This design was run with modified .lib files in place of the original ASAP7 PDK's. Gate delays, capacitances and power were changed (see the excerpt below), so these are not the results of the original ASAP7. The PDK's .lef, .gds and wire RC files are unchanged.

==> config.mk <==
export PLATFORM = asap7
export DESIGN_NAME = pe_param
export DESIGN_NICKNAME = d
export VERILOG_FILES = /design/src/rtl/pe_param.sv
export SDC_FILE = /design/constraint.sdc
export NUM_CORES = 2
export LEC_CHECK = 0
export BC_NLDM_LIB_FILES = /design/modified/asap7sc7p5t_AO_RVT_FF_nldm_211120.lib /design/modified/asap7sc7p5t_INVBUF_RVT_FF_nldm_220122.lib /design/modified/asap7sc7p5t_OA_RVT_FF_nldm_211120.lib /design/modified/asap7sc7p5t_SIMPLE_RVT_FF_nldm_211120.lib /design/modified/asap7sc7p5t_SEQ_RVT_FF_nldm_220123.lib
export BUFFER_PORTS_ARGS = -buffer_cell BUFx4_ASAP7_75t_R
export CAP_MARGIN = 10
export CORE_MARGIN = 0.75
export CORE_UTILIZATION = 58
export CORNER = BC
export CTS_BUF_LIST = BUFx8_ASAP7_75t_R
export CTS_CLUSTER_DIAMETER = 10
export DETAILED_ROUTE_END_ITERATION = 6
export PLACE_DENSITY = 0.8
export SLEW_MARGIN = 20
export SYNTH_ARGS = -nofsm -noshare
export SYNTH_HDL_FRONTEND = slang
export SYNTH_SLANG_ARGS = --single-unit
==> constraint.sdc <==
# times in ps, capacitances in fF
create_clock -name clk -period 936 [get_ports clk]
set_input_delay 187.2 -clock clk [delete_from_list [all_inputs] [get_ports clk]]
set_output_delay 187.2 -clock clk [all_outputs]
set_load 2 [all_outputs]
==> src/rtl/pe_param.sv <==
// Parametrised systolic PE: operand FIFOs, 3-stage MAC, forwarding and a
// valid/ready result port with optional saturating accumulation.

module pe_param_fifo #(
    parameter int W     = 16,
    parameter int DEPTH = 4
) (
    input  logic         clk,
    input  logic         rst,
    input  logic [W-1:0] din,
    input  logic         we,
    input  logic         pop,
    output logic [W-1:0] dout,
    output logic         empty,
    output logic         full
);
    localparam int PW = $clog2(DEPTH);

    logic [W-1:0]  mem_q [DEPTH];
    logic [W-1:0]  mem_d [DEPTH];
    logic [PW-1:0] wptr_q, wptr_d, rptr_q, rptr_d;
    logic [PW:0]   cnt_q, cnt_d;
    logic          full_q, full_d;
    logic          wr;

    always_comb begin
        // a pop in the same cycle frees a slot, so a write while full is taken
        wr     = we & (~full_q | pop);
        mem_d  = mem_q;
        wptr_d = wptr_q;
        rptr_d = rptr_q;
        if (wr) begin
            mem_d[wptr_q] = din;
            wptr_d        = wptr_q + PW'(1);
        end
        if (pop) rptr_d = rptr_q + PW'(1);
        cnt_d  = cnt_q + (PW+1)'(wr) - (PW+1)'(pop);
        full_d = (cnt_d == (PW+1)'(DEPTH));
    end

    always_ff @(posedge clk) begin
        if (rst) begin
            mem_q  <= '{default: '0};
            wptr_q <= '0;
            rptr_q <= '0;
            cnt_q  <= '0;
            full_q <= 1'b0;
        end else begin
            mem_q  <= mem_d;
            wptr_q <= wptr_d;
            rptr_q <= rptr_d;
            cnt_q  <= cnt_d;
            full_q <= full_d;
        end
    end

    assign dout  = mem_q[rptr_q];
    assign empty = (cnt_q == '0);
    assign full  = full_q;
endmodule

module pe_param #(
    parameter int DW     = 16,
    parameter int AW     = 40,
    parameter int FDEPTH = 4,
    parameter int SAT_EN = 1
) (
    input  logic          clk,
    input  logic          rst,
    input  logic [DW-1:0] a_in,
    input  logic          a_we,
    input  logic [DW-1:0] b_in,
    input  logic          b_we,
    output logic          aff,
    output logic          bff,
    input  logic          sgn,
    input  logic          start,
    input  logic [7:0]    max_cntr,
    input  logic          hold,
    output logic [DW-1:0] a_out,
    output logic          a_vld,
    output logic [DW-1:0] b_out,
    output logic          b_vld,
    output logic          start_next,
    output logic [AW-1:0] s_out,
    output logic          s_sat,
    output logic          s_vld,
    input  logic          s_rdy
);
    localparam logic [AW-1:0] ACC_MAX = {1'b0, {(AW-1){1'b1}}};
    localparam logic [AW-1:0] ACC_MIN = {1'b1, {(AW-1){1'b0}}};

    logic [DW-1:0]   a_dout, b_dout;
    logic            a_empty, b_empty, stall, pop;

    logic [DW-1:0]   s1_a_q, s1_a_d, s1_b_q, s1_b_d;
    logic            s1_v_q, s1_v_d, s2_v_q, s2_v_d;
    logic [2*DW-1:0] prod_q, prod_d;
    logic [AW-1:0]   acc_q, acc_d;
    logic [8:0]      cnt_q, cnt_d, len_q, len_d;
    logic            sgn_q, sgn_d, sat_q, sat_d;
    logic [DW-1:0]   a_out_q, a_out_d, b_out_q, b_out_d;
    logic            a_vld_q, a_vld_d, b_vld_q, b_vld_d;
    logic            start_next_q, start_next_d;
    logic [AW-1:0]   s_out_q, s_out_d;
    logic            s_sat_q, s_sat_d, s_vld_q, s_vld_d;

    logic [2*DW-1:0] a_ext, b_ext, prod_full;
    logic [AW:0]     prod_x, sum;
    logic [AW-1:0]   acc_base, sum_c;
    logic [8:0]      cnt_base;
    logic            sat_base, done, ovf;

    assign stall = hold | (s_vld_q & ~s_rdy);
    // no pop on a start cycle: that pair would be thrown away with the S1 valid
    assign pop   = ~a_empty & ~b_empty & ~stall & ~start;

    pe_param_fifo #(.W(DW), .DEPTH(FDEPTH)) u_afifo (
        .clk(clk), .rst(rst), .din(a_in), .we(a_we), .pop(pop),
        .dout(a_dout), .empty(a_empty), .full(aff)
    );
    pe_param_fifo #(.W(DW), .DEPTH(FDEPTH)) u_bfifo (
        .clk(clk), .rst(rst), .din(b_in), .we(b_we), .pop(pop),
        .dout(b_dout), .empty(b_empty), .full(bff)
    );

    always_comb begin
        a_ext     = {{DW{sgn_q & s1_a_q[DW-1]}}, s1_a_q};
        b_ext     = {{DW{sgn_q & s1_b_q[DW-1]}}, s1_b_q};
        prod_full = a_ext * b_ext;
        prod_x    = {{(AW+1-2*DW){sgn_q & prod_q[2*DW-1]}}, prod_q};

        // completion and a fresh first term can share a cycle
        done     = (cnt_q != '0) && (cnt_q == len_q);
        acc_base = done ? '0 : acc_q;
        cnt_base = done ? '0 : cnt_q;
        sat_base = done ? 1'b0 : sat_q;

        sum = {sgn_q & acc_base[AW-1], acc_base} + prod_x;
        ovf = sgn_q ? (sum[AW] ^ sum[AW-1]) : sum[AW];
        if ((SAT_EN != 0) && ovf)
            sum_c = sgn_q ? (sum[AW] ? ACC_MIN : ACC_MAX) : '1;
        else
            sum_c = sum[AW-1:0];

        s1_a_d       = s1_a_q;
        s1_b_d       = s1_b_q;
        s1_v_d       = s1_v_q;
        s2_v_d       = s2_v_q;
        prod_d       = prod_q;
        acc_d        = acc_q;
        cnt_d        = cnt_q;
        len_d        = len_q;
        sgn_d        = sgn_q;
        sat_d        = sat_q;
        a_out_d      = a_out_q;
        b_out_d      = b_out_q;
        a_vld_d      = pop;
        b_vld_d      = pop;
        start_next_d = start;
        s_out_d      = s_out_q;
        s_sat_d      = s_sat_q;
        s_vld_d      = s_vld_q;

        if (pop) begin
            a_out_d = a_dout;
            b_out_d = b_dout;
        end
        if (s_vld_q & s_rdy) s_vld_d = 1'b0;

        if (start) begin
            len_d  = {1'b0, max_cntr} + 9'd1;
            sgn_d  = sgn;
            acc_d  = '0;
            cnt_d  = '0;
            sat_d  = 1'b0;
            s1_v_d = 1'b0;
            s2_v_d = 1'b0;
        end else if (!stall) begin
            s1_v_d = pop;
            if (pop) begin
                s1_a_d = a_dout;
                s1_b_d = b_dout;
            end
            s2_v_d = s1_v_q;
            if (s1_v_q) prod_d = prod_full;
            if (done) begin
                s_out_d = acc_q;
                s_sat_d = sat_q;
                s_vld_d = 1'b1;
            end
            acc_d = acc_base;
            cnt_d = cnt_base;
            sat_d = sat_base;
            if (s2_v_q) begin
                acc_d = sum_c;
                cnt_d = cnt_base + 9'd1;
                sat_d = sat_base | (ovf & (SAT_EN != 0));
            end
        end
    end

    always_ff @(posedge clk) begin
        if (rst) begin
            s1_a_q       <= '0;
            s1_b_q       <= '0;
            s1_v_q       <= 1'b0;
            s2_v_q       <= 1'b0;
            prod_q       <= '0;
            acc_q        <= '0;
            cnt_q        <= '0;
            len_q        <= '0;
            sgn_q        <= 1'b0;
            sat_q        <= 1'b0;
            a_out_q      <= '0;
            b_out_q      <= '0;
            a_vld_q      <= 1'b0;
            b_vld_q      <= 1'b0;
            start_next_q <= 1'b0;
            s_out_q      <= '0;
            s_sat_q      <= 1'b0;
            s_vld_q      <= 1'b0;
        end else begin
            s1_a_q       <= s1_a_d;
            s1_b_q       <= s1_b_d;
            s1_v_q       <= s1_v_d;
            s2_v_q       <= s2_v_d;
            prod_q       <= prod_d;
            acc_q        <= acc_d;
            cnt_q        <= cnt_d;
            len_q        <= len_d;
            sgn_q        <= sgn_d;
            sat_q        <= sat_d;
            a_out_q      <= a_out_d;
            b_out_q      <= b_out_d;
            a_vld_q      <= a_vld_d;
            b_vld_q      <= b_vld_d;
            start_next_q <= start_next_d;
            s_out_q      <= s_out_d;
            s_sat_q      <= s_sat_d;
            s_vld_q      <= s_vld_d;
        end
    end

    assign a_out      = a_out_q;
    assign b_out      = b_out_q;
    assign a_vld      = a_vld_q;
    assign b_vld      = b_vld_q;
    assign start_next = start_next_q;
    assign s_out      = s_out_q;
    assign s_sat      = s_sat_q;
    assign s_vld      = s_vld_q;
endmodule

==> asap7_excerpts/config.mk <==
# Some lines of asap7/config.mk
# The design's config.mk overrides what is set with ?=.
export DONT_USE_CELLS          = *x1p*_ASAP7* *xp*_ASAP7*
export DONT_USE_CELLS          += SDF* ICG*
export MIN_ROUTING_LAYER       ?= M2
export MIN_CLK_ROUTING_LAYER   ?= M4
export MAX_ROUTING_LAYER       ?= M7
==> asap7_excerpts/tech.lef <==
# Some lines of asap7/lef/asap7_tech_1x_201209.lef
LAYER M1
  TYPE ROUTING ;
  DIRECTION VERTICAL ;
  PITCH 0.036 ;
  WIDTH 0.018 ;
END M1
LAYER M2
  TYPE ROUTING ;
  DIRECTION HORIZONTAL ;
  WIDTH 0.018 ;
  PITCH 0.045 0.036 ;
END M2
LAYER M3
  TYPE ROUTING ;
  DIRECTION VERTICAL ;
  PITCH 0.036 ;
  WIDTH 0.018 ;
END M3
LAYER M4
  TYPE ROUTING ;
  DIRECTION HORIZONTAL ;
  PITCH 0.048 ;
  WIDTH 0.024 ;
END M4
LAYER M5
  TYPE ROUTING ;
  DIRECTION VERTICAL ;
  PITCH 0.048 ;
  WIDTH 0.024 ;
END M5
LAYER M6
  TYPE ROUTING ;
  DIRECTION HORIZONTAL ;
  PITCH 0.064 ;
  WIDTH 0.032 ;
END M6
LAYER M7
  TYPE ROUTING ;
  DIRECTION VERTICAL ;
  PITCH 0.064 ;
  WIDTH 0.032 ;
  TYPE ROUTING ;
  DIRECTION VERTICAL ;
END M7
# Some lines of asap7/lef/asap7sc7p5t_28_R_1x_220121a.lef
SITE asap7sc7p5t
  CLASS CORE ;
  SIZE 0.054 BY 0.270 ;
END asap7sc7p5t
==> asap7_excerpts/setRC.tcl <==
# Some lines of asap7/setRC.tcl
# Resistance in kohm and capacitance in fF, per um of wire. Final timing uses extracted values instead.
set_layer_rc -layer M2 -resistance 4.62311E-02 -capacitance 1.84542E-01
set_layer_rc -layer M3 -resistance 3.63251E-02 -capacitance 1.53955E-01
set_layer_rc -layer M4 -resistance 2.03083E-02 -capacitance 1.89434E-01
set_layer_rc -layer M5 -resistance 1.93005E-02 -capacitance 1.71593E-01
set_layer_rc -layer M6 -resistance 1.18619E-02 -capacitance 1.76146E-01
set_layer_rc -layer M7 -resistance 1.25311E-02 -capacitance 1.47030E-01
set_wire_rc -signal -resistance 3.23151E-02 -capacitance 1.73323E-01
set_wire_rc -clock -resistance 5.13971E-02 -capacitance 1.44549E-01
==> asap7_excerpts/modified/cells.lib <==
/* Modified .lib (not the original ASAP7 values) */
/* An excerpt, not the whole library; the values are the modified ones that the flow read. Cells:
   for some kinds of gate, the type with the most total area after synthesis. Some cells of the
   worst setup path after layout are included. Some of that path's arcs have their delay table, with
   only the index points near the path's slews and loads. Of an arc's conditions, only those that
   set its delay on the path are kept. The other tables are samples, cut to their first index
   points. Units and nominal conditions, the same in each file, are given once. Other cells,
   attributes and tables are omitted. */
/* /design/modified/asap7sc7p5t_AO_RVT_FF_nldm_211120.lib (modified) */
library (asap7sc7p5t_AO_RVT_FF_nldm_211120) {
  delay_model : table_lookup;
  capacitive_load_unit (1,ff);
  leakage_power_unit : "1pW";
  time_unit : "1ps";
  voltage_unit : "1V";
  input_threshold_pct_fall : 50;
  input_threshold_pct_rise : 50;
  nom_voltage : 0.77;
  output_threshold_pct_fall : 50;
  output_threshold_pct_rise : 50;
  slew_lower_threshold_pct_fall : 10;
  slew_lower_threshold_pct_rise : 10;
  slew_upper_threshold_pct_fall : 90;
  slew_upper_threshold_pct_rise : 90;
  lu_table_template (delay_template_7x7_x1) {
    variable_1 : input_net_transition;
    variable_2 : total_output_net_capacitance;
  }
  cell (AO21x1_ASAP7_75t_R) {
    area : 0.08748;
    leakage_power () {
      value : 36.9068;
    }
    pin (Y) {
      direction : output;
      function : "(A1 * A2) + (B)";
      timing () {
        related_pin : "A1";
        timing_sense : positive_unate;
        timing_type : combinational;
        cell_rise (delay_template_7x7_x1) {
          index_1 ("5, 10");
          index_2 ("0.72, 1.44, 2.88");
          values ( \
            "16.7355, 19.8228, 25.3527", \
            "17.9271, 21.0195, 26.542" \
          );
        }
      }
    }
    pin (A1) {
      direction : input;
      capacitance : 0.545607;
      rise_capacitance : 0.545607;
      fall_capacitance : 0.538205;
    }
    pin (A2) {
      direction : input;
      capacitance : 0.558072;
      rise_capacitance : 0.558072;
      fall_capacitance : 0.557921;
    }
    pin (B) {
      direction : input;
      capacitance : 0.558327;
      rise_capacitance : 0.5516;
      fall_capacitance : 0.558327;
    }
  }
}
/* /design/modified/asap7sc7p5t_INVBUF_RVT_FF_nldm_220122.lib (modified) */
library (asap7sc7p5t_INVBUF_RVT_FF_nldm_211120) {
  lu_table_template (delay_template_7x7_x1) {
    variable_1 : input_net_transition;
    variable_2 : total_output_net_capacitance;
  }
  cell (BUFx2_ASAP7_75t_R) {
    area : 0.0729;
    leakage_power () {
      value : 54.7965;
    }
    pin (Y) {
      direction : output;
      function : "A";
    }
    pin (A) {
      direction : input;
      capacitance : 0.54819;
      rise_capacitance : 0.54819;
      fall_capacitance : 0.547871;
    }
  }
  cell (BUFx4f_ASAP7_75t_R) {
    area : 0.11664;
    pin (Y) {
      direction : output;
      function : "A";
      timing () {
        related_pin : "A";
        timing_sense : positive_unate;
        timing_type : combinational;
        cell_fall (delay_template_7x7_x1) {
          index_1 ("40, 80");
          index_2 ("2.88, 5.76");
          values ( \
            "37.1645, 41.033", \
            "47.875, 52.0679" \
          );
        }
      }
    }
    pin (A) {
      direction : input;
      capacitance : 1.03545;
      rise_capacitance : 1.03545;
      fall_capacitance : 1.03492;
    }
  }
  cell (INVx1_ASAP7_75t_R) {
    area : 0.04374;
    leakage_power () {
      value : 13.0465;
    }
    pin (Y) {
      direction : output;
      function : "!A";
      timing () {
        related_pin : "A";
        timing_sense : negative_unate;
        timing_type : combinational;
        cell_rise (delay_template_7x7_x1) {
          index_1 ("20, 40");
          index_2 ("0.72, 1.44, 2.88, 5.76");
          values ( \
            "10.3367, 13.75, 19.1284, 28.1767", \
            "13.7833, 18.3096, 25.5144, 36.4242" \
          );
        }
      }
    }
    pin (A) {
      direction : input;
      capacitance : 0.546973;
      rise_capacitance : 0.546942;
      fall_capacitance : 0.546973;
    }
  }
}
/* /design/modified/asap7sc7p5t_OA_RVT_FF_nldm_211120.lib (modified) */
library (asap7sc7p5t_OA_RVT_FF_nldm_211120) {
  lu_table_template (delay_template_7x7_x1) {
    variable_1 : input_net_transition;
    variable_2 : total_output_net_capacitance;
  }
  power_lut_template (power_template_7x7_x1) {
    variable_1 : input_transition_time;
    variable_2 : total_output_net_capacitance;
  }
  cell (OA211x2_ASAP7_75t_R) {
    area : 0.11664;
    leakage_power () {
      value : 50.5402;
    }
    pin (Y) {
      direction : output;
      function : "(A1 * B * C) + (A2 * B * C)";
      internal_power () {
        related_pin : "C";
        when : "(!A1 * A2 * B)";
        rise_power (power_template_7x7_x1) {
          index_1 ("5, 10");
          index_2 ("1.44, 2.88");
          values ( \
            "0.341038, 0.349954", \
            "0.337875, 0.346489" \
          );
        }
      }
    }
    pin (A1) {
      direction : input;
      capacitance : 0.611518;
      rise_capacitance : 0.606402;
      fall_capacitance : 0.611518;
    }
    pin (A2) {
      direction : input;
      capacitance : 0.644573;
      rise_capacitance : 0.644176;
      fall_capacitance : 0.644573;
    }
    pin (B) {
      direction : input;
      capacitance : 0.493829;
      rise_capacitance : 0.493829;
      fall_capacitance : 0.486229;
    }
    pin (C) {
      direction : input;
      capacitance : 0.505405;
      rise_capacitance : 0.505405;
      fall_capacitance : 0.49623;
    }
  }
  cell (OA21x2_ASAP7_75t_R) {
    area : 0.10206;
    pin (Y) {
      direction : output;
      function : "(A1 * B) + (A2 * B)";
      timing () {
        related_pin : "A2";
        timing_sense : positive_unate;
        timing_type : combinational;
        cell_rise (delay_template_7x7_x1) {
          index_1 ("5, 10");
          index_2 ("1.44, 2.88");
          values ( \
            "20.0829, 23.4349", \
            "21.9022, 25.2537" \
          );
        }
      }
    }
    pin (A1) {
      direction : input;
      capacitance : 0.698743;
      rise_capacitance : 0.689436;
      fall_capacitance : 0.698743;
    }
    pin (A2) {
      direction : input;
      capacitance : 0.732794;
      rise_capacitance : 0.732794;
      fall_capacitance : 0.732716;
    }
    pin (B) {
      direction : input;
      capacitance : 0.719043;
      rise_capacitance : 0.719043;
      fall_capacitance : 0.711055;
    }
  }
}
/* /design/modified/asap7sc7p5t_SIMPLE_RVT_FF_nldm_211120.lib (modified) */
library (asap7sc7p5t_SIMPLE_RVT_FF_nldm_250407) {
  lu_table_template (delay_template_7x7) {
    variable_1 : input_net_transition;
    variable_2 : total_output_net_capacitance;
  }
  power_lut_template (power_template_7x7) {
    variable_1 : input_transition_time;
    variable_2 : total_output_net_capacitance;
  }
  cell (AND2x2_ASAP7_75t_R) {
    area : 0.08748;
    cell_leakage_power : 53.9198;
    leakage_power () {
      value : 53.9198;
    }
    pin (Y) {
      direction : output;
      function : "(A * B)";
    }
    pin (A) {
      direction : input;
      capacitance : 0.588148;
      rise_capacitance : 0.588148;
      fall_capacitance : 0.576405;
    }
    pin (B) {
      direction : input;
      capacitance : 0.600091;
      rise_capacitance : 0.599185;
      fall_capacitance : 0.600091;
    }
  }
  cell (AND4x1_ASAP7_75t_R) {
    area : 0.10206;
    pin (Y) {
      direction : output;
      function : "(A * B * C * D)";
      timing () {
        related_pin : "B";
        timing_sense : positive_unate;
        timing_type : combinational;
        cell_fall (delay_template_7x7) {
          index_1 ("10, 20, 40");
          index_2 ("1.44, 2.88");
          values ( \
            "14.8826, 18.468", \
            "17.7114, 21.3336", \
            "21.5285, 25.2214" \
          );
        }
      }
    }
    pin (A) {
      direction : input;
      capacitance : 0.683894;
      rise_capacitance : 0.682644;
      fall_capacitance : 0.683894;
    }
    pin (B) {
      direction : input;
      capacitance : 0.638413;
      rise_capacitance : 0.638413;
      fall_capacitance : 0.627449;
    }
    pin (C) {
      direction : input;
      capacitance : 0.636595;
      rise_capacitance : 0.636595;
      fall_capacitance : 0.624657;
    }
    pin (D) {
      direction : input;
      capacitance : 0.655258;
      rise_capacitance : 0.655258;
      fall_capacitance : 0.642562;
    }
  }
  cell (FAx1_ASAP7_75t_R) {
    area : 0.20412;
    cell_leakage_power : 71.2607;
    leakage_power () {
      value : 71.2607;
    }
    pin (CON) {
      direction : output;
      function : "(!A * !B) + (!A * !CI) + (!B * !CI)";
      timing () {
        related_pin : "B";
        timing_sense : negative_unate;
        timing_type : combinational;
        when : "(A * !CI)";
        cell_fall (delay_template_7x7) {
          index_1 ("5, 10, 20, 40");
          index_2 ("0.72, 1.44");
          values ( \
            "17.0605, 21.2902", \
            "18.9909, 23.277", \
            "23.0483, 27.3693", \
            "28.8529, 34.4424" \
          );
        }
      }
      internal_power () {
        related_pin : "CI";
        rise_power (power_template_7x7) {
          index_1 ("5, 10, 20");
          index_2 ("0.72, 1.44, 2.88");
          values ( \
            "0.484865, 0.488204, 0.490664", \
            "0.477729, 0.482966, 0.487488", \
            "0.466502, 0.474139, 0.481548" \
          );
        }
      }
    }
    pin (SN) {
      direction : output;
      function : "(A * B * !CI) + (A * !B * CI) + (!A * B * CI) + (!A * !B * !CI)";
    }
    pin (A) {
      direction : input;
      capacitance : 1.81852;
      rise_capacitance : 1.81852;
      fall_capacitance : 1.81685;
    }
    pin (B) {
      direction : input;
      capacitance : 1.99536;
      rise_capacitance : 1.99245;
      fall_capacitance : 1.99536;
    }
    pin (CI) {
      direction : input;
      capacitance : 1.46965;
      rise_capacitance : 1.46765;
      fall_capacitance : 1.46965;
    }
  }
  cell (NAND2x1_ASAP7_75t_R) {
    area : 0.08748;
    cell_leakage_power : 27.0184;
    leakage_power () {
      value : 27.0184;
    }
    pin (Y) {
      direction : output;
      function : "(!A) + (!B)";
      timing () {
        related_pin : "A";
        timing_sense : negative_unate;
        timing_type : combinational;
        cell_rise (delay_template_7x7) {
          index_1 ("5, 10");
          index_2 ("0.72, 1.44");
          values ( \
            "13.6487, 17.1727", \
            "16.5334, 20.0784" \
          );
        }
      }
    }
    pin (A) {
      direction : input;
      capacitance : 0.960292;
      rise_capacitance : 0.960292;
      fall_capacitance : 0.930326;
    }
    pin (B) {
      direction : input;
      capacitance : 0.961689;
      rise_capacitance : 0.960257;
      fall_capacitance : 0.961689;
    }
  }
  cell (NOR2x1_ASAP7_75t_R) {
    area : 0.08748;
    cell_leakage_power : 28.4412;
    leakage_power () {
      value : 28.4412;
    }
    pin (Y) {
      direction : output;
      function : "(!A * !B)";
      timing () {
        related_pin : "B";
        timing_sense : negative_unate;
        timing_type : combinational;
        cell_rise (delay_template_7x7) {
          index_1 ("5, 10, 20");
          index_2 ("1.44, 2.88");
          values ( \
            "8.2528, 12.1889", \
            "9.8073, 13.7755", \
            "12.3786, 17.0231" \
          );
        }
      }
    }
    pin (A) {
      direction : input;
      capacitance : 1.10033;
      rise_capacitance : 1.06328;
      fall_capacitance : 1.10033;
    }
    pin (B) {
      direction : input;
      capacitance : 1.11523;
      rise_capacitance : 1.11523;
      fall_capacitance : 1.11325;
    }
  }
  cell (OR3x1_ASAP7_75t_R) {
    area : 0.08748;
    cell_leakage_power : 34.2191;
    leakage_power () {
      value : 34.2191;
    }
    pin (Y) {
      direction : output;
      function : "(A) + (B) + (C)";
      timing () {
        related_pin : "A";
        timing_sense : positive_unate;
        timing_type : combinational;
        cell_fall (delay_template_7x7) {
          index_1 ("10, 20, 40");
          index_2 ("1.44, 2.88, 5.76");
          values ( \
            "26.1425, 31.254, 40.1224", \
            "29.558, 34.6698, 43.5419", \
            "35.007, 40.2504, 49.3022" \
          );
        }
      }
    }
    pin (A) {
      direction : input;
      capacitance : 0.797508;
      rise_capacitance : 0.797508;
      fall_capacitance : 0.79601;
    }
    pin (B) {
      direction : input;
      capacitance : 0.748088;
      rise_capacitance : 0.733781;
      fall_capacitance : 0.748088;
    }
    pin (C) {
      direction : input;
      capacitance : 0.788447;
      rise_capacitance : 0.772459;
      fall_capacitance : 0.788447;
    }
  }
  cell (XNOR2x2_ASAP7_75t_R) {
    area : 0.16038;
    cell_leakage_power : 100.337;
    leakage_power () {
      value : 100.337;
    }
    pin (Y) {
      direction : output;
      function : "(A * B) + (!A * !B)";
    }
    pin (A) {
      direction : input;
      capacitance : 1.10388;
      rise_capacitance : 1.09735;
      fall_capacitance : 1.10388;
    }
    pin (B) {
      direction : input;
      capacitance : 1.03463;
      rise_capacitance : 1.03463;
      fall_capacitance : 0.936581;
    }
  }
  cell (XOR2x2_ASAP7_75t_R) {
    area : 0.16038;
    pin (Y) {
      direction : output;
      function : "(A * !B) + (!A * B)";
      timing () {
        related_pin : "A";
        timing_sense : non_unate;
        timing_type : combinational;
        cell_rise (delay_template_7x7) {
          index_1 ("10, 20, 40");
          index_2 ("1.44, 2.88");
          values ( \
            "27.9572, 30.9039", \
            "30.8613, 33.8104", \
            "35.1552, 38.0811" \
          );
        }
      }
    }
    pin (A) {
      direction : input;
      capacitance : 1.01574;
      rise_capacitance : 0.937093;
      fall_capacitance : 1.01574;
    }
    pin (B) {
      direction : input;
      capacitance : 1.10337;
      rise_capacitance : 1.10337;
      fall_capacitance : 1.0967;
    }
  }
}
/* /design/modified/asap7sc7p5t_SEQ_RVT_FF_nldm_220123.lib (modified) */
library (asap7sc7p5t_SEQ_RVT_FF_nldm_220123) {
  lu_table_template (delay_template_7x7) {
    variable_1 : input_net_transition;
    variable_2 : total_output_net_capacitance;
  }
  power_lut_template (passive_power_template_7x1) {
    variable_1 : input_transition_time;
  }
  cell (DFFHQNx1_ASAP7_75t_R) {
    area : 0.2916;
    leakage_power () {
      value : 114.53;
    }
    pin (QN) {
      direction : output;
      function : "IQN";
    }
    pin (CLK) {
      direction : input;
      capacitance : 0.563771;
      rise_capacitance : 0.558845;
      fall_capacitance : 0.563771;
      internal_power () {
        when : "(!D * !QN)";
        fall_power (passive_power_template_7x1) {
          index_1 ("5, 10");
          values ( \
            "0.547454, 0.543034" \
          );
        }
      }
    }
    pin (D) {
      direction : input;
      capacitance : 0.671058;
      rise_capacitance : 0.671058;
      fall_capacitance : 0.668796;
    }
    ff (IQN,IQNN) {
      clocked_on : "CLK";
      next_state : "!D";
    }
  }
  cell (DFFHQNx2_ASAP7_75t_R) {
    area : 0.30618;
    pin (QN) {
      direction : output;
      function : "IQN";
      timing () {
        related_pin : "CLK";
        timing_sense : non_unate;
        timing_type : rising_edge;
        cell_fall (delay_template_7x7) {
          index_1 ("5, 10, 20");
          index_2 ("5.76, 11.52, 23.04");
          values ( \
            "67.692, 80.8114, 101.977", \
            "69.762, 82.8813, 104.076", \
            "73.424, 86.544, 107.74" \
          );
        }
      }
    }
    pin (CLK) {
      direction : input;
      capacitance : 0.563716;
      rise_capacitance : 0.558808;
      fall_capacitance : 0.563716;
    }
    pin (D) {
      direction : input;
      capacitance : 0.671277;
      rise_capacitance : 0.671277;
      fall_capacitance : 0.668987;
    }
    ff (IQN,IQNN) {
      clocked_on : "CLK";
      next_state : "!D";
    }
  }
}
The following results are with the modified .lib, not the original.
# Word level (Yosys, flattened, before mapping)
# Index checks and enable logic that the tools add are counted.
# totals
register_bits	346
in_bits	48
output_inout_bits	79
elab_cells	117
# classes
n_addsub	11
multipliers	1
order_cmp	6
eq_ne	3
mux	26
bitwise	27
reduce_logical	10
# ops
operator	n
2-to-1 mux 40 bit	5
bitwise mux 64 bit	2
2-to-1 mux 16 bit	6
binary-select mux 16 bit (select 2 bit)	2
demux 16 bit (select 2 bit)	2
adder 41 bit	1
multiplier 17 x 17 -> 32 bit	1
2-to-1 mux 9 bit	2
>= comparator 3 bit, second input constant	4
NOT 2 -> 3 bit	4
AND 1 bit	11
adder 8 x 1 -> 9 bit, second input constant	1
adder 9 x 1 -> 9 bit, second input constant	1
== test 9 bit	1
AND reduction 3 bit	3
nonzero test 9 bit	1
adder 2 x 1 -> 2 bit, second input constant	4
2-to-1 mux 1 bit	7
NOT 1 bit	7
adder 3 x 1 -> 3 bit	2
== test 3 bit, second input constant	2
zero test 3 bit	2
< comparator 3 x 1 -> 1 bit, second input constant	2
subtractor 3 x 1 -> 3 bit	2
other kinds (4)	9

# Longest topological paths before layout
# logic_depth
word_depth	11
mapped_depth	31
mapped_depth_nobuf	24

# Modules after synthesis
# Synthesis repeated with hierarchy kept, for this count alone.
# hier_totals
hier_cells	3639
hier_area_um2	425.342
# modules_own_cells
module	n_inst	cells_each	area_each_um2	seq_area_each_um2
pe_param	1	2873	326.869	49.572
pe_param_fifo	2	383	49.237	20.995

# Worst setup path after synthesis
# OpenSTA, ideal clock, no wires.
# synth_path
path_kind	register -> register
start	register cnt_q[0]
end	register acc_q[32]
setup_time_ps	15.5
arrival_time_ps	1005.5
required_ps	920.5
path_slack_ps	-85.0
path_stages_with_launch	32
path_buffers	10
synth_period_minus_slack_ps	1021.0
path_cell_list	DFFHQNx1 > BUFx6f > AND3x1 > NAND3x1 > AND5x1 > BUFx2 > BUFx3 > BUFx3 > BUFx2 > BUFx2 > BUFx2 > BUFx2 > OR2x2 > INVx1 > FAx1 > AO21x1 > AND2x2 > OA22x2 > OR4x1 > AO21x1 > AO221x1 > AO221x1 > AO211x2 > AO31x2 > AO211x2 > OAI21x1 > OR4x1 > BUFx6f > BUFx12f > NAND2x2 > AO22x2 > NAND2x2
# synth_via
elab_chain_len	9
word_cells_on_any_way	12
cone_classes	add/sub (1); eq/ne (1); mux (6); bitwise (2); reduce/logical (2)
# synth_rtl
item	line	source
start: declaration	100	logic [8:0] cnt_q, cnt_d, len_q, len_d;
start signal: assignment	230	cnt_q <= cnt_d;
== test 9 bit / nonzero test 9 bit (equally long branches)	134	done = (cnt_q != '0) && (cnt_q == len_q);
logical AND 1 bit *	134	
2-to-1 mux 40 bit *	135	acc_base = done ? '0 : acc_q;
AND 1 bit	139	sum = {sgn_q & acc_base[AW-1], acc_base} + prod_x;
adder 41 bit	139	
2-to-1 mux 40 bit / bitwise XOR 1 bit (equally long branches)	142, 140	
2-to-1 mux 40 bit / 2-to-1 mux 1 bit (equally long branches)	142, 140	
2-to-1 mux 40 bit	141	if ((SAT_EN != 0) && ovf)
2-to-1 mux 40 bit *	195	if (s2_v_q) begin
end signal: assignment	210	acc_q <= '0;
end signal: assignment	229	acc_q <= acc_d;
end: declaration	99	logic [AW-1:0] acc_q, acc_d;
# Every way passes the cells marked *; elsewhere a longest branch is shown, timed or not.
# A chain may end at the register's enable or synchronous reset.

# Final worst setup path
# layout_path
start	register s1_a_q[6]
end	register prod_q[31]
# layout_via
elab_chain_len	1
# layout_rtl
item	line	source
start: declaration	96	logic [DW-1:0] s1_a_q, s1_a_d, s1_b_q, s1_b_d;
start signal: assignment	205	s1_a_q <= '0;
start signal: assignment	224	s1_a_q <= s1_a_d;
multiplier 17 x 17 -> 32 bit	130	prod_full = a_ext * b_ext;
end signal: assignment	228	prod_q <= prod_d;
end: declaration	98	logic [2*DW-1:0] prod_q, prod_d;
# No other way between the ends.

# The excerpt's cells in the synthesized netlist
# synth_cell_usage
cell	n	area_um2
DFFHQNx1	314	91.562
FAx1	236	48.172
OA211x2	316	36.858
XNOR2x2	210	33.680
NAND2x1	370	32.368
INVx1	607	26.550
NOR2x1	280	24.494
BUFx2	278	20.266
OR3x1	169	14.784
AO21x1	120	10.498
XOR2x2	64	10.264
OA21x2	91	9.287
AND2x2	103	9.010
AND4x1	23	2.347
BUFx4f	1	0.117
types not in the excerpt (28)	518	61.149
total	3700	431.408

# Worst setup path after layout, arc by arc
# Extracted parasitics: loads include the wires, and delays are computed at the effective capacitance, not at the whole load.
# layout_launch
path_kind	register -> register
launch_clock_arrival_ps	116.9
# layout_arcs
cell	pins	edge_in_out	wire_delay_in_ps	input_slew_ps	load_fF	cell_delay_ps
DFFHQNx2	CLK -> QN	rise -> fall	0.0	19.7	6.03	73.5
BUFx4f	A -> Y	fall -> fall	1.4	40.5	4.76	39.7
NOR2x1	B -> Y	fall -> rise	0.4	18.1	1.91	13.3
FAx1	A -> SN	rise -> fall	0.1	22.0	1.13	50.6
INVx1	A -> Y	fall -> rise	0.1	37.5	1.60	18.4
FAx1	CI -> SN	rise -> fall	0.2	22.6	2.00	66.4
BUFx3	A -> Y	fall -> fall	0.2	61.0	1.17	41.2
XOR2x2	B -> Y	fall -> rise	0.1	12.4	1.62	29.6
XOR2x2	A -> Y	rise -> rise	0.1	11.4	2.02	29.5
FAx1	B -> CON	rise -> fall	0.1	12.1	0.67	19.6
FAx1	CON -> SN	fall -> rise	0.0	27.1	0.65	19.3
INVx1	A -> Y	rise -> fall	0.1	34.6	2.06	17.2
(+3 left out)	--	--	--	--	--	--
MAJx2	B -> Y	fall -> fall	0.1	13.0	2.70	35.0
OA211x2	B -> Y	fall -> fall	0.2	18.4	0.59	37.0
OA211x2	B -> Y	fall -> fall	0.1	12.4	1.90	38.0
OR3x1	A -> Y	fall -> fall	0.2	16.4	2.32	31.3
OA21x2	A1 -> Y	fall -> fall	0.3	20.2	3.22	30.6
OA21x2	A1 -> Y	fall -> fall	0.2	17.0	2.94	29.2
OR5x1	D -> Y	fall -> fall	0.2	15.8	0.73	39.5
AND4x1	B -> Y	fall -> fall	0.1	13.4	2.81	19.1
OA211x2	A1 -> Y	fall -> fall	0.3	17.2	3.78	38.2
OA211x2	A2 -> Y	fall -> fall	0.8	23.2	1.17	35.6
XNOR2x2	A -> Y	fall -> rise	0.1	13.7	0.81	24.2
OA21x2	A2 -> Y	rise -> rise	0.1	7.8	0.71	19.4
# layout_capture
arrival_time_ps	1017.6
required_ps	1037.6
path_slack_ps	20.0

The following results are with the modified .lib, not the original.
==> impl_metrics.env <==
export IMPL_status="complete, no violations"
export IMPL_portBuffers=126
export IMPL_comb_power_share_pct=34.4
export IMPL_synth_most_common_cell="INVx1_ASAP7_75t_R"
export IMPL_critical_path_required_ps=1038
export IMPL_synth_nets=3984
export IMPL_p_leak_nw=192
export IMPL_ys_dominant_reg_cell="DFFHQNx1_ASAP7_75t_R"
export IMPL_post_synth_cell_area_avg_sq_um=0.117
export IMPL_share_clk_of_total_power_pct=31.7
export IMPL_ys_types=43
export IMPL_final_core_util_pct=61.8
export IMPL_layout_filler_cells=3770
export IMPL_holdCritStartpoint="len_q[7]$_SDFFE_PP0P_"
export IMPL_period_share_pct=97.9
export IMPL_sw_frac_of_total_pct=33.5
export IMPL_grt_max_degree=137
export IMPL_grtUsageTotal_pct=12.1
export IMPL_coreArea_sq_um=735
export IMPL_antennaDiodeCount=0
export IMPL_ports_placed_on_the_boundary=127
export IMPL_m3WireLength_um=4120
export IMPL_cts_buffers=41
export IMPL_post_synth_instance_area_sq_um=431
export IMPL_routed_wl_um=8360
export IMPL_ys_warn_count=1
export IMPL_worstSetupStartpoint="s1_a_q[6]$_SDFFE_PP0P_"
export IMPL_clk_root_buffer_cell="BUFx8_ASAP7_75t_R"
export IMPL_power_density_nw_per_um2=3240
export IMPL_average_wire_per_standard_cell_um=2.09
export IMPL_cts_hold_buffers_added=0
export IMPL_wl_m4_um=1010
export IMPL_dp_hpwl_um=6250
export IMPL_count_of_h_tree_levels_built_during_cts=2
export IMPL_numClockSinks=314
export IMPL_max_cap_viol_count=0
export IMPL_top_post_synthesis_cells_by_count="INVx1_ASAP7_75t_R (607), NAND2x1_ASAP7_75t_R (370), OA211x2_ASAP7_75t_R (316)"
export IMPL_m2Wirelength_um=3030
export IMPL_synth_area_top_cells="DFFHQNx1_ASAP7_75t_R (21%), FAx1_ASAP7_75t_R (11%), OA211x2_ASAP7_75t_R (8.5%)"
export IMPL_transition_time_at_the_pin_with_the_least_slew_margin_ps=277
export IMPL_hp_class="flip-flop to flip-flop"
export IMPL_period_needed_ps=916
export IMPL_proportion_of_register_bits_with_asynchronous_set_or_reset_after_synthesis_pct=0
export IMPL_clkTransAtPathRegs_ps=20
export IMPL_maxSlewViolCount=0
export IMPL_timing_setup_critical_path_class="flip-flop to flip-flop"
export IMPL_tritoncts_clock_tree="done"
export IMPL_finalNonFillerCells=4002
export IMPL_die_width_um=28.8
export IMPL_synth_largest_type_area_fraction_pct=21.2
export IMPL_drt_antenna_violating_nets=0
export IMPL_floorplan_die_area_sq_um=828
export IMPL_finalWeightedCongestion=0.588
export IMPL_clock_path_buffers=3
export IMPL_worstPathArrival_ps=1018
export IMPL_cell_internal_pwr_mw=0.979
export IMPL_timing_rr_start="s1_a_q[6]$_SDFFE_PP0P_"
export IMPL_clock_latency_ps=118
export IMPL_initial_drt_pass_iterations=7
export IMPL_slew_headroom_pct=13.4
export IMPL_placed_cells_incl_taps=3879
export IMPL_drc=0
export IMPL_fmax_ghz=1.09
export IMPL_viasPerCell=7.56
export IMPL_flow_area_growth_from_synthesis_pct=5.34
export IMPL_setup_worst_path_end_class="flip-flop"
export IMPL_irDropWorstVdd_mv=2.19
export IMPL_num_rows=100
export IMPL_finalSetupViolCount=0
export IMPL_worst_path_max_fanout=6
export IMPL_power_net_switching_mw=0.493
export IMPL_vias=30300
export IMPL_start_kind="flip-flop"
export IMPL_mapped_cells=3700
export IMPL_grt_overflow=0
export IMPL_floorplan_initialDensity_pct=58.7
export IMPL_number_of_drc_violations_after_detailed_routing_iteration_0=942
export IMPL_grt_pass1_wl_um=13400
export IMPL_finClkSkew_ps=7.91
export IMPL_die_h_um=28.8
export IMPL_yosysSeqAreaShare_pct=21.2
export IMPL_synth_area_leader_cell="DFFHQNx1_ASAP7_75t_R"
export IMPL_ys_seq_elements=314
export IMPL_num_nets_final=4014
export IMPL_vias_in_the_first_global_route=27200
export IMPL_share_seq_of_total_power_pct=33.9
export IMPL_final_hold_violation_count=0
export IMPL_drive_above_1_share_pct=37.4
==> flip-flops by register name, indices dropped and copies added, names as in the netlist, 2 cells and up <==
name / count
u_afifo.mem_q: 64
u_bfifo.mem_q: 64
acc_q: 40
s_out: 40
prod_q: 32
s1_a_q: 16
s1_b_q: 16
cnt_q: 9
len_q: 9
u_afifo.cnt_q: 3
u_bfifo.cnt_q: 3
u_afifo.rptr_q: 2
u_afifo.wptr_q: 2
u_bfifo.rptr_q: 2
u_bfifo.wptr_q: 2
==> worst paths after layout <==
check                                               end  slack (ps)  cells after the start
worst min-delay path              len_q[7]$_SDFFE_PP0P_          51                      1
worst max register to register  prod_q[31]$_SDFFE_PP0P_          20                     24
worst min register to register    len_q[7]$_SDFFE_PP0P_          51                      1
worst max-delay path            prod_q[31]$_SDFFE_PP0P_          20                     24
==> stage by stage <==
stage	hold WS [ps]	TNS, ps	cell area, sq um	total power, mW	setup slack (ps)
3_3_place_gp	50.9	0	439	0.992	4.11
6_report	51.4	0	454	1.47	20.0
3_5_place_dp	51.3	-21.8	439	0.995	-9.40
5_1_grt	54.1	-13.7	454	1.52	-5.54
4_1_cts	51.7	0	448	1.45	0.355
2_1_floorplan	49.9	-4.00	434	0.922	-2.94
==> critical path, stage by stage, from the launching register on <==
cell and delay, ps:
DFFHQNx2_ASAP7_75t_R 73, BUFx4f_ASAP7_75t_R 40, NOR2x1_ASAP7_75t_R 13, FAx1_ASAP7_75t_R 51, INVx1_ASAP7_75t_R 18, FAx1_ASAP7_75t_R 66, BUFx3_ASAP7_75t_R 41, XOR2x2_ASAP7_75t_R 30
XOR2x2_ASAP7_75t_R 30, FAx1_ASAP7_75t_R 39, INVx1_ASAP7_75t_R 17, FAx1_ASAP7_75t_R 69, OR2x2_ASAP7_75t_R 30, MAJx2_ASAP7_75t_R 35, OA211x2_ASAP7_75t_R 37, OA211x2_ASAP7_75t_R 38
OR3x1_ASAP7_75t_R 31, OA21x2_ASAP7_75t_R 31, OA21x2_ASAP7_75t_R 29, OR5x1_ASAP7_75t_R 40, AND4x1_ASAP7_75t_R 19, OA211x2_ASAP7_75t_R 38, OA211x2_ASAP7_75t_R 36, XNOR2x2_ASAP7_75t_R 24
OA21x2_ASAP7_75t_R 19
==> area by class of cell <==
type                            instances  area (sq um)  area share, %
Clock buffer                           41          7.17           1.58
Timing Repair Buffer                  278          28.5           6.28
Sequential cell                       314          91.7           20.2
Multi-Input combinational cell       2488           291           64.1
Inverter                              607          26.6           5.85
Tap cell                              251          7.32           1.61
Clock inverter                         23          1.75          0.385
==> kinds of logic (layout without fill, tap and decap cells) <==
group / count (synthesis) / count (layout) / synth area share, %
buffers and inverters: 898 / 949 / 11.3
adders and majority gates: 309 / 309 / 13.4
AOI/OAI and AO/OA: 701 / 701 / 18.7
and+or+nand+nor: 1204 / 1204 / 25.1
xor gates and xnor gates: 274 / 274 / 10.2
DFF: 314 / 314 / 21.2
==> repair_timing <==
action	4_1_cts	5_1_grt
endpoints found under the setup margin	5	7
resized for setup	3	18
gates cloned	0	1
hold endpoints to repair	0	0
pin swaps	3	15
setup buffers	5	41
==> power by group through the flow <==
stage,registers [mW],logic [mW],clock network [mW]
2_1_floorplan,0.492,0.430,0
3_3_place_gp,0.514,0.479,0
3_5_place_dp,0.514,0.480,0
4_1_cts,0.499,0.483,0.470
5_1_grt,0.502,0.526,0.488
6_report,0.499,0.507,0.466
==> per-layer routing <==
metal,global-route usage [%],share of wire (%)
M2,29.6,36
M3,24.3,49
M4,2.66,12
M5,2.18,2.5
M6,0,0
M7,0,0
==> cell usage in the layout, fill, tap and decap left out, drive strengths merged, types with 24 or more instances in the layout <==
master | synthesis | layout
FA | 236 | 236
AND3 | 59 | 59
OAI21 | 32 | 32
INV | 607 | 629
OR3 | 169 | 169
XOR2 | 64 | 64
OA21 | 91 | 91
AND2 | 103 | 103
AO21 | 120 | 120
AO22 | 41 | 41
XNOR2 | 210 | 210
DFFHQN | 314 | 314
OR2 | 128 | 128
NOR2 | 280 | 280
OA211 | 316 | 316
OR4 | 29 | 29
BUF | 291 | 319
MAJ | 73 | 73
NAND2 | 399 | 399
AO221 | 24 | 24
Note: power is estimated with default switching activity, not from simulation.
